[src/rtl/alu_operand_stage_if.sv]
// Handshake and data bundle around the ALU operand/issue stage.
// The "master" modport is the side that sends issue requests and write-backs and receives operands.
// The "slave" modport is the operand stage itself.
interface alu_operand_stage_if #(
  parameter int DW   = 32,
  parameter int AW   = 5,
  parameter int IMMW = 16
);
  // Issue request side
  logic            in_valid;
  logic            in_ready;
  logic [2:0]      in_op;
  logic [AW-1:0]   in_rs;
  logic [AW-1:0]   in_rt;
  logic [AW-1:0]   in_rd;
  logic [IMMW-1:0] in_imm;
  logic            in_use_imm;

  // Operand side toward the ALU
  logic            alu_valid;
  logic            alu_ready;
  logic [DW-1:0]   alu_a;
  logic [DW-1:0]   alu_b;
  logic [2:0]      alu_op;
  logic [AW-1:0]   alu_rd;

  // Result write-back
  logic            wb_en;
  logic [AW-1:0]   wb_addr;
  logic [DW-1:0]   wb_data;

  modport master (
    output in_valid, in_op, in_rs, in_rt, in_rd, in_imm, in_use_imm,
    input  in_ready,
    input  alu_valid, alu_a, alu_b, alu_op, alu_rd,
    output alu_ready,
    output wb_en, wb_addr, wb_data
  );

  modport slave (
    input  in_valid, in_op, in_rs, in_rt, in_rd, in_imm, in_use_imm,
    output in_ready,
    output alu_valid, alu_a, alu_b, alu_op, alu_rd,
    input  alu_ready,
    input  wb_en, wb_addr, wb_data
  );
endinterface

[src/rtl/alu_operand_stage.sv]
// Issue stage in front of the ALU: register file, operand read with write-back bypass,
// per-register pending scoreboard, and a registered {a, b, op, rd} output slot.
module alu_operand_stage #(
  parameter int DW   = 32,
  parameter int AW   = 5,
  parameter int IMMW = 16
) (
  input  logic                clk,
  input  logic                rst_n,
  alu_operand_stage_if.slave  bus,
  output logic                err_illegal,
  output logic [15:0]         issue_cnt
);
  localparam int NREG = 2 ** AW;

  localparam logic [2:0] OP_AND = 3'd0;
  localparam logic [2:0] OP_OR  = 3'd1;
  localparam logic [2:0] OP_ADD = 3'd2;
  localparam logic [2:0] OP_SUB = 3'd6;
  localparam logic [2:0] OP_SLT = 3'd7;

  localparam logic [AW-1:0] REG_ZERO = {AW{1'b0}};

  // Sign-extend the immediate to the operand width.
  function automatic logic [DW-1:0] sext(input logic [IMMW-1:0] imm);
    return {{(DW-IMMW){imm[IMMW-1]}}, imm};
  endfunction

  // Ops the ALU understands; anything else is consumed and flagged.
  function automatic logic op_legal(input logic [2:0] op);
    logic ok;
    case (op)
      OP_AND, OP_OR, OP_ADD, OP_SUB, OP_SLT: ok = 1'b1;
      default:                               ok = 1'b0;
    endcase
    return ok;
  endfunction

  logic [DW-1:0]   regs_r [NREG];
  logic [NREG-1:0] pending_r;
  logic [NREG-1:0] pending_next_s;

  logic            alu_valid_r;
  logic [DW-1:0]   alu_a_r;
  logic [DW-1:0]   alu_b_r;
  logic [2:0]      alu_op_r;
  logic [AW-1:0]   alu_rd_r;
  logic            err_illegal_r;
  logic [15:0]     issue_cnt_r;

  logic            rs_wb_hit_s;
  logic            rt_wb_hit_s;
  logic [DW-1:0]   rs_val_s;
  logic [DW-1:0]   rt_val_s;
  logic [DW-1:0]   b_val_s;
  logic            hazard_s;
  logic            in_ready_s;
  logic            accept_s;
  logic            issue_s;
  logic            illegal_s;

  // Write-back address match on each source (register 0 never bypasses).
  always_comb begin
    rs_wb_hit_s = bus.wb_en && (bus.wb_addr == bus.in_rs);
    rt_wb_hit_s = bus.wb_en && (bus.wb_addr == bus.in_rt);
  end

  // Operand read with same-cycle write-back forwarding.
  always_comb begin
    rs_val_s = regs_r[bus.in_rs];
    rt_val_s = regs_r[bus.in_rt];
    if (rs_wb_hit_s && (bus.in_rs != REG_ZERO)) begin
      rs_val_s = bus.wb_data;
    end else begin
      rs_val_s = regs_r[bus.in_rs];
    end
    if (rt_wb_hit_s && (bus.in_rt != REG_ZERO)) begin
      rt_val_s = bus.wb_data;
    end else begin
      rt_val_s = regs_r[bus.in_rt];
    end
    if (bus.in_use_imm) begin
      b_val_s = sext(bus.in_imm);
    end else begin
      b_val_s = rt_val_s;
    end
  end

  // Hazard detection and handshake: a write-back arriving this cycle resolves the stall.
  always_comb begin
    hazard_s   = (pending_r[bus.in_rs] && !rs_wb_hit_s) ||
                 (!bus.in_use_imm && pending_r[bus.in_rt] && !rt_wb_hit_s);
    in_ready_s = (!alu_valid_r || bus.alu_ready) && !hazard_s;
    accept_s   = bus.in_valid && in_ready_s;
    issue_s    = accept_s && op_legal(bus.in_op);
    illegal_s  = accept_s && !op_legal(bus.in_op);
  end

  // Next scoreboard: write-back clears, issue sets, and set wins on the same register.
  always_comb begin
    pending_next_s = pending_r;
    if (bus.wb_en) begin
      pending_next_s[bus.wb_addr] = 1'b0;
    end else begin
      pending_next_s = pending_r;
    end
    if (issue_s && (bus.in_rd != REG_ZERO)) begin
      pending_next_s[bus.in_rd] = 1'b1;
    end else begin
      pending_next_s[0] = 1'b0;
    end
  end

  // Register file write; register 0 stays hard-wired to zero.
  always_ff @(posedge clk or negedge rst_n) begin
    if (!rst_n) begin
      for (int i = 0; i < NREG; i++) begin
        regs_r[i] <= {DW{1'b0}};
      end
    end else if (bus.wb_en && (bus.wb_addr != REG_ZERO)) begin
      regs_r[bus.wb_addr] <= bus.wb_data;
    end
  end

  // Pending scoreboard register.
  always_ff @(posedge clk or negedge rst_n) begin
    if (!rst_n) begin
      pending_r <= {NREG{1'b0}};
    end else begin
      pending_r <= pending_next_s;
    end
  end

  // Output slot toward the ALU: load on issue, drain when consumed, hold while stalled.
  always_ff @(posedge clk or negedge rst_n) begin
    if (!rst_n) begin
      alu_valid_r <= 1'b0;
      alu_a_r     <= {DW{1'b0}};
      alu_b_r     <= {DW{1'b0}};
      alu_op_r    <= 3'd0;
      alu_rd_r    <= {AW{1'b0}};
    end else if (issue_s) begin
      alu_valid_r <= 1'b1;
      alu_a_r     <= rs_val_s;
      alu_b_r     <= b_val_s;
      alu_op_r    <= bus.in_op;
      alu_rd_r    <= bus.in_rd;
    end else if (bus.alu_ready) begin
      alu_valid_r <= 1'b0;
    end
  end

  // Sticky illegal-op flag and wrapping issue counter.
  always_ff @(posedge clk or negedge rst_n) begin
    if (!rst_n) begin
      err_illegal_r <= 1'b0;
      issue_cnt_r   <= 16'd0;
    end else begin
      if (illegal_s) begin
        err_illegal_r <= 1'b1;
      end
      if (issue_s) begin
        issue_cnt_r <= issue_cnt_r + 16'd1;
      end
    end
  end

  assign bus.in_ready  = in_ready_s;
  assign bus.alu_valid = alu_valid_r;
  assign bus.alu_a     = alu_a_r;
  assign bus.alu_b     = alu_b_r;
  assign bus.alu_op    = alu_op_r;
  assign bus.alu_rd    = alu_rd_r;
  assign err_illegal   = err_illegal_r;
  assign issue_cnt     = issue_cnt_r;
endmodule

[src/flat_wrapper.sv]
// flat-port wrapper written by rule: the top's interface ports become plain ports
module alu_operand_stage_flat 
#(
  parameter int DW   = 32,
  parameter int AW   = 5,
  parameter int IMMW = 16
)
  (clk, rst_n, err_illegal, issue_cnt, bus_in_valid, bus_in_op, bus_in_rs, bus_in_rt, bus_in_rd, bus_in_imm, bus_in_use_imm, bus_in_ready, bus_alu_valid, bus_alu_a, bus_alu_b, bus_alu_op, bus_alu_rd, bus_alu_ready, bus_wb_en, bus_wb_addr, bus_wb_data);
  alu_operand_stage_if #(.DW(DW), .AW(AW), .IMMW(IMMW)) bus_i ();
  input  logic clk;
  input  logic rst_n;
  output logic err_illegal;
  output logic [15:0] issue_cnt;
  input wire logic [$bits(bus_i.in_valid)-1:0] bus_in_valid;
  input wire logic [$bits(bus_i.in_op)-1:0] bus_in_op;
  input wire logic [$bits(bus_i.in_rs)-1:0] bus_in_rs;
  input wire logic [$bits(bus_i.in_rt)-1:0] bus_in_rt;
  input wire logic [$bits(bus_i.in_rd)-1:0] bus_in_rd;
  input wire logic [$bits(bus_i.in_imm)-1:0] bus_in_imm;
  input wire logic [$bits(bus_i.in_use_imm)-1:0] bus_in_use_imm;
  output wire logic [$bits(bus_i.in_ready)-1:0] bus_in_ready;
  output wire logic [$bits(bus_i.alu_valid)-1:0] bus_alu_valid;
  output wire logic [$bits(bus_i.alu_a)-1:0] bus_alu_a;
  output wire logic [$bits(bus_i.alu_b)-1:0] bus_alu_b;
  output wire logic [$bits(bus_i.alu_op)-1:0] bus_alu_op;
  output wire logic [$bits(bus_i.alu_rd)-1:0] bus_alu_rd;
  input wire logic [$bits(bus_i.alu_ready)-1:0] bus_alu_ready;
  input wire logic [$bits(bus_i.wb_en)-1:0] bus_wb_en;
  input wire logic [$bits(bus_i.wb_addr)-1:0] bus_wb_addr;
  input wire logic [$bits(bus_i.wb_data)-1:0] bus_wb_data;
  assign bus_i.in_valid = bus_in_valid;
  assign bus_i.in_op = bus_in_op;
  assign bus_i.in_rs = bus_in_rs;
  assign bus_i.in_rt = bus_in_rt;
  assign bus_i.in_rd = bus_in_rd;
  assign bus_i.in_imm = bus_in_imm;
  assign bus_i.in_use_imm = bus_in_use_imm;
  assign bus_in_ready = bus_i.in_ready;
  assign bus_alu_valid = bus_i.alu_valid;
  assign bus_alu_a = bus_i.alu_a;
  assign bus_alu_b = bus_i.alu_b;
  assign bus_alu_op = bus_i.alu_op;
  assign bus_alu_rd = bus_i.alu_rd;
  assign bus_i.alu_ready = bus_alu_ready;
  assign bus_i.wb_en = bus_wb_en;
  assign bus_i.wb_addr = bus_wb_addr;
  assign bus_i.wb_data = bus_wb_data;
  alu_operand_stage #(.DW(DW), .AW(AW), .IMMW(IMMW)) u_core (.clk(clk), .rst_n(rst_n), .bus(bus_i), .err_illegal(err_illegal), .issue_cnt(issue_cnt));
endmodule
[config.mk]
export PLATFORM = ihp-sg13g2
export DESIGN_NAME = alu_operand_stage_flat
export DESIGN_NICKNAME = d
export VERILOG_FILES = /design/src/rtl/alu_operand_stage_if.sv /design/src/rtl/alu_operand_stage.sv /design/src/flat_wrapper.sv
export SDC_FILE = /design/constraint.sdc
export NUM_CORES = 2
export LEC_CHECK = 0
export BUFFER_PORTS_ARGS = -buffer_cell sg13g2_buf_2
export CORE_MARGIN = 20
export CORE_UTILIZATION = 55
export CTS_CLUSTER_DIAMETER = 100
export DETAILED_ROUTE_END_ITERATION = 16
export PLACE_DENSITY = 0.74
export SYNTH_ARGS = -nofsm -noshare
export SYNTH_HDL_FRONTEND = slang
export SYNTH_SLANG_ARGS = --single-unit
[constraint.sdc]
create_clock -name clk -period 3.71 [get_ports clk]
set_input_delay 0.371 -clock clk [delete_from_list [all_inputs] [get_ports clk]]
set_output_delay 0.371 -clock clk [all_outputs]
set_load 0.005 [all_outputs]
# Yosys cells after proc, flatten, opt, wreduce, memory -nomap -nowiden
# Cells that the tools add are included.
totals:
  ram_bits: 0
  latchBits: 0
  memories: 0
  wordCells: 120
  reg_bits: 1146
  inputBits: 77
  output_inout_bits: 91
  romBits: 0
classes:
  n_eq_ne: 6
  add_sub_neg: 1
  n_div: 0
  order_cmp: 10
  shifts: 0
  reduce_logical: 31
  multipliers: 0
  n_bitwise: 6
  n_mux: 26
ops:
  columns: ["op", "count"]
  rows:
  - ["$bwmux W1024", 1]
  - ["$bmux W32 S5", 2]
  - ["$mux W32", 9]
  - ["$demux W32 S5", 1]
  - ["$and A32 B32 Y32", 1]
  - ["$not A32 Y32", 1]
  - ["$or A32 B32 Y32", 1]
  - ["$mux W31", 1]
  - ["$lt A5 B6 Y1 const B", 4]
  - ["$reduce_bool A5 Y1", 4]
  - ["$ge A6 B6 Y1 const B", 3]
  - ["$not A5 Y6", 3]
  - ["$add A16 B1 Y16 const B", 1]
  - ["$logic_and A1 B1 Y1", 16]
  - ["$bmux W1 S5", 2]
  - ["$demux W1 S5", 2]
  - ["$eq A5 B5 Y1", 2]
  - ["$ge A5 B1 Y1 const B", 2]
  - ["$mux W1", 8]
  - ["$eq A3 B3 Y1 const B", 2]
  - ["$logic_not A1 Y1", 6]
  - ["$lt A6 B1 Y1 const B", 1]
  - ["$reduce_or A5 Y1", 1]
  - ["$eq A3 B1 Y1 const B", 1]
  - ["other kinds (4)", 5]

# Logic depth before layout (Yosys ltp)
depth:
  ltp_word: 11
  ltp_mapped: 13
  mapped_depth_nobuf: 7

# Worst setup path before layout
# Ideal clock, no wire load.
synth_path:
  path_type: "input to register"
  start: "in bus_in_rt[2]"
  end: "reg u_core.pending_r[0]"
  arrival_time_ns: 1.691
  path_buffers: 6
  stages: 13
  required_ns: 3.576
  setup_slack_ns: 1.885
  path_cell_list: "buf_4 > buf_8 > mux4_1 > mux2_1 > nand2_1 > nand3_1 > a221oi_1 > buf_8 > nand2_2 > buf_4 > buf_16 > buf_16 > nor4_2"
synth_between:
  elab_chain_cells: 11
  word_cells_on_any_way: 14
  cone_classes: "eq/ne (1); mux (3); reduce/logical (10)"
synth_lines:
  columns: ["item", "line_no", "rtl"]
  rows:
  - ["start, declared", "flat_wrapper.sv:17", "input wire logic [$bits(bus_i.in_rt)-1:0] bus_in_rt;"]
  - ["$bmux W1 S5 or $eq A5 B5 Y1 (tied branches)", "alu_operand_stage.sv:92, alu_operand_stage.sv:65", null]
  - ["$mux W1 (not written as such) or $logic_and A1 B1 Y1 (tied branches)", "alu_operand_stage.sv:92, alu_operand_stage.sv:65", null]
  - ["$logic_and A1 B1 Y1 or $logic_not A1 Y1 (tied branches)", "alu_operand_stage.sv:92", "(!bus.in_use_imm && pending_r[bus.in_rt] && !rt_wb_hit_s);"]
  - ["$logic_and A1 B1 Y1 *", "alu_operand_stage.sv:92", null]
  - ["$logic_or A1 B1 Y1 *", "alu_operand_stage.sv:91", "hazard_s = (pending_r[bus.in_rs] && !rs_wb_hit_s) ||"]
  - ["$logic_not A1 Y1 *", "alu_operand_stage.sv:93", "in_ready_s = (!alu_valid_r || bus.alu_ready) && !hazard_s;"]
  - ["$logic_and A1 B1 Y1 *", "alu_operand_stage.sv:93", null]
  - ["$logic_and A1 B1 Y1 *", "alu_operand_stage.sv:94", "accept_s = bus.in_valid && in_ready_s;"]
  - ["$logic_and A1 B1 Y1 *", "alu_operand_stage.sv:95", "issue_s = accept_s && op_legal(bus.in_op);"]
  - ["$logic_and A1 B1 Y1 *", "alu_operand_stage.sv:107", "if (issue_s && (bus.in_rd != REG_ZERO)) begin"]
  - ["$mux W1 *", "alu_operand_stage.sv:107", null]
  - ["net u_core.pending_next_s[0]", "alu_operand_stage.sv:41", "logic [NREG-1:0] pending_next_s;"]
  - ["end signal, assigned", "alu_operand_stage.sv:128", "pending_r <= {NREG{1'b0}};"]
  - ["end signal, assigned", "alu_operand_stage.sv:130", "pending_r <= pending_next_s;"]
  - ["end, declared", "alu_operand_stage.sv:40", "logic [NREG-1:0] pending_r;"]
# Mark *: on every way through the listed nets, which the timed path passes. The rest lies on a longest branch. The select of a mux whose other input is x is not followed.
# A chain may end at the register's enable or synchronous reset.

# Worst setup path in the final report
layout_path:
  start: "in bus_in_rs[0]"
  end: "out bus_in_ready"
layout_between:
  elab_chain_cells: 7
  word_cells_on_any_way: 9
  cone_classes: "eq/ne (1); mux (2); reduce/logical (6)"
layout_lines:
  columns: ["item", "line_no", "rtl"]
  rows:
  - ["start, declared", "flat_wrapper.sv:16", "input wire logic [$bits(bus_i.in_rs)-1:0] bus_in_rs;"]
  - ["parallel branches: the longest is 3 deep, another holds $bmux W1 S5", null, null]
  - ["$logic_and A1 B1 Y1 *", "alu_operand_stage.sv:91", null]
  - ["$logic_or A1 B1 Y1 *", "alu_operand_stage.sv:91", null]
  - ["$logic_not A1 Y1 *", "alu_operand_stage.sv:93", null]
  - ["$logic_and A1 B1 Y1 *", "alu_operand_stage.sv:93", null]
  - ["end, declared", "flat_wrapper.sv:21", "output wire logic [$bits(bus_i.in_ready)-1:0] bus_in_ready;"]
# Mark *: on every way between the ends. The select of a mux whose other input is x is not followed.

==> summary.md <==
| Metric | Value |
|---|---|
| Max_cap viols | `0` |
| NetSw | `0.00693 W` |
| Area growth, synth to finish | `10.9%` |
| GPL Wtd Cong | `0.492` |
| Port bufs | `roughly 170` |
| Post_cts resized | `0` |
| Total GRT Usage | `13.5%` |
| FF-to-FF path depth | `9` |
| Layout Utilization | `around three fifths` |
| Post-synthesis xor/xnor area fraction | `0.345%` |
| Syn Area/Cell | `25.6 um^2` |
| Initial Utilization | `approximately 55%` |
| Worst EP required | `about 3.3 ns` |
| ANT nets after route | `0` |
| Clock latency on the worst-skew pair | `0.42 ns` |
| Pins Over Slew Limit | `0` |
| Clk_skew | `0.0207 ns` |
| Tap cells | `0` |
| Min Clock Period, post-route | `2.66 ns` |
| Share of cells above drive strength 1 | `roughly 9.7%` |
| Dpl cells | `approximately 4700` |
| Total die area | `236000 um^2` |
| Max-fanout violation count | `2` |
| Largest net degree at the start of global routing | `17` |
| Dominant synthesized flop cell | `dfrbpq_1` |
| Clk root buf | `buf_16` |
| CP Max Fanout | `8` |
| Via density | `between 8 and 9` |
| Pwr/cell area | `307 nW/um^2` |
| H-tree depth | `5` |
| Die Wd | `486 um` |
| Initial antenna violation count | `0` |
| Placed cell area | `112000 um^2` |
| Worst VDD drop | `about 0.0054 V` |
| Yosys Warn Count | `1` |
| WS Path Type | `input port to output port` |
| Mapped Area | `109000 um^2` |
| Core Rows | `117` |
| Synth cell types | `32` |
| Simple-Gate Fraction of Synth Area | `3.71%` |
| Clock tree from TritonCTS | `built` |
| Clock share of power | `31.6%` |
| Clock transition at the registers of the reported paths | `0.02 ns` |
| Global route overflow | `0` |
| Net count reported at finish | `5008` |
| Wire length per cell | `between 50 and 60 um` |
| First-pass GRT wire length | `between 300000 and 400000 um` |
| DRT Pass-1 Iters | `5` |
| Total number of vias | `40571` |
| Commonest non-fill, non-tap cell in the layout | `mux2_1` |
| Fill cell count | `8759` |
| Least-Margin Pin Slew | `0.977 ns` |
| Int Pwr | `approximately 0.03 W` |
| Failing checks | `max-fanout violations` |
| Most frequent cells in the layout | `mux2_1 (1191), dfrbpq_1 (1114), buf_1 (736)` |
| Sequential share of the synthesized area | `between 40% and 50%` |
| DRC | `0` |
| Slew HR | `61.0%` |
| WL final | `254000 um` |
| Hold_ws | `0.159 ns` |
| Hold path depth | `2` |
| Final Hold Viols | `0` |
| Main combinational cell family by area after synthesis | `multiplexers` |
| Leakage power | `5740 nW` |
| Part of the power in registers | `55.8%` |
| CTS sink count | `1114` |
| Placeable Area | `197000 um^2` |
| Final critical-path share of the clock period | `71.8%` |
| Num CTS Buffers | `189` |
| Gate power share | `12.6%` |
| Outcome | `finished, violations left` |
| Peak Freq | `376 MHz` |
| CP Launch Type | `input port` |
| Critical path arrival | `roughly 2.3 ns` |
| Fin area | `121000 um^2` |
| Max clock buf depth | `4` |
| Number of global-route vias before repair | `41421` |
| Final Setup Violations | `0` |
| IO Pins | `168` |
| Detailed Place HPWL | `187000 um` |
| Post-CTS setup buffer count | `0` |
| Die Y-Extent | `486 um` |
| Sw frac | `18.6%` |
| FF+latch count, synth | `1114` |
| Worst setup EP type | `output port` |
| Hold_buf cts | `0` |
| RSZ-0062 raised after global routing | `no` |
| Mux contribution to synthesized area | `37.4%` |
| Compound-Gate Fraction of Synth Area | `3.72%` |
| Hold crit path type | `input port to register` |
| Cells after Synth | `approximately 4300` |
| Non-filler cells, final | `4946` |
| First DRT Iteration DRCs | `around 2900` |
| Syn_nets | `4337` |
| Final setup TNS | `0 ns` |
==> per-layer routing <==
metal / wire (um) / GRT usage, % / vias up
Metal5: 80 / 0 / -
Metal4: 12200 / 0.718 / 13
Metal3: 114000 / 21.8 / 1463
Metal2: 127000 / 32.6 / 20262
Metal1: - / - / 18833
==> per-stage QoR <==
stage | power [W] | setup slack (ns)
floorplan | 0.0239 | 1.89
global placement | 0.0253 | 0.756
detailed placement | 0.0254 | 0.776
finish | 0.0372 | 1.05
global route | 0.0381 | 0.942
CTS | 0.0371 | 1.07
==> synthesized netlist by cell type (all sizes together), types with 2 or more instances <==
cell,instances,area share (%)
a221oi,57,0.76
xor2,8,0.11
mux4,504,18
nor2b,19,0.16
nor4,4,0.060
nand2b,105,0.87
inv,10,0.050
nand2,165,1.1
and2,14,0.12
and4,5,0.066
nand3,34,0.28
a21oi,30,0.25
dfrbpq,1114,50
or2,3,0.025
mux2,1191,20
nor2,87,0.58
a22oi,51,0.51
and3,2,0.023
xnor2,18,0.24
o21ai,264,2.2
buf,531,4.9
nand3b,10,0.12
nor3,12,0.10
nand4,20,0.20
==> critical path: stages <==
cell      delay (ns)
buf_2           0.10
buf_1           0.32
mux4_1          0.31
mux2_1          0.12
a22oi_1         0.08
nand3_1         0.10
a221oi_1        0.31
buf_1           0.24
buf_1           0.20
buf_2           0.13
==> area by class of cell <==
| type | instances | area [um^2] | share of cell area [%] |
|---|---|---|---|
| timing repair buffer | 1011 | 8060 | 6.65 |
| inverter | 10 | 54.4 | 0.0449 |
| antenna | 2 | 10.9 | 0.00899 |
| clock buffer | 202 | 9140 | 7.54 |
| clock inverter | 2 | 12.7 | 0.0105 |
| sequential | 1114 | 54600 | 45.0 |
| multi-input combinational | 2605 | 49300 | 40.7 |
==> kinds of logic after synthesis <==
family,Yosys count
simple gates,481
buf+inv,541
xor+xnor,26
mux,1695
compound gates,403
flops,1114
==> sequential cells by signal, indices dropped and copies added, names as in the netlist <==
register / count
u_core.regs_r: 992
u_core.err_illegal: 1
u_core.issue_cnt: 16
u_core.bus.alu_valid: 1
u_core.pending_r: 32
u_core.bus.alu_rd: 5
u_core.bus.alu_b: 32
u_core.bus.alu_op: 3
u_core.bus.alu_a: 32
==> worst paths after layout <==
check / from / endpoint / slack, ns
max: bus_in_rs[0] / bus_in_ready / 1.05
min: bus_in_op[0] / u_core.bus.alu_op[0] / 0.16
max reg2reg: u_core.pending_r[9] / u_core.bus.alu_op[1] / 1.44
min reg2reg: u_core.issue_cnt[15] / u_core.issue_cnt[15] / 0.28
max in group asynchronous: rst_n / u_core.bus.alu_b[15] / 2.16
min in group asynchronous: rst_n / u_core.bus.alu_a[2] / 0.46
==> power groups by stage <==
stage                     logic, W  registers [W]  clock network, W
after floorplan            0.00354         0.0203                 0
after global placement     0.00454         0.0208                 0
after detailed placement   0.00462         0.0208                 0
after CTS                  0.00466         0.0207            0.0117
after global routing       0.00500         0.0209            0.0121
final                      0.00468         0.0208            0.0118
No activity file was read; power rests on OpenSTA's default activity.
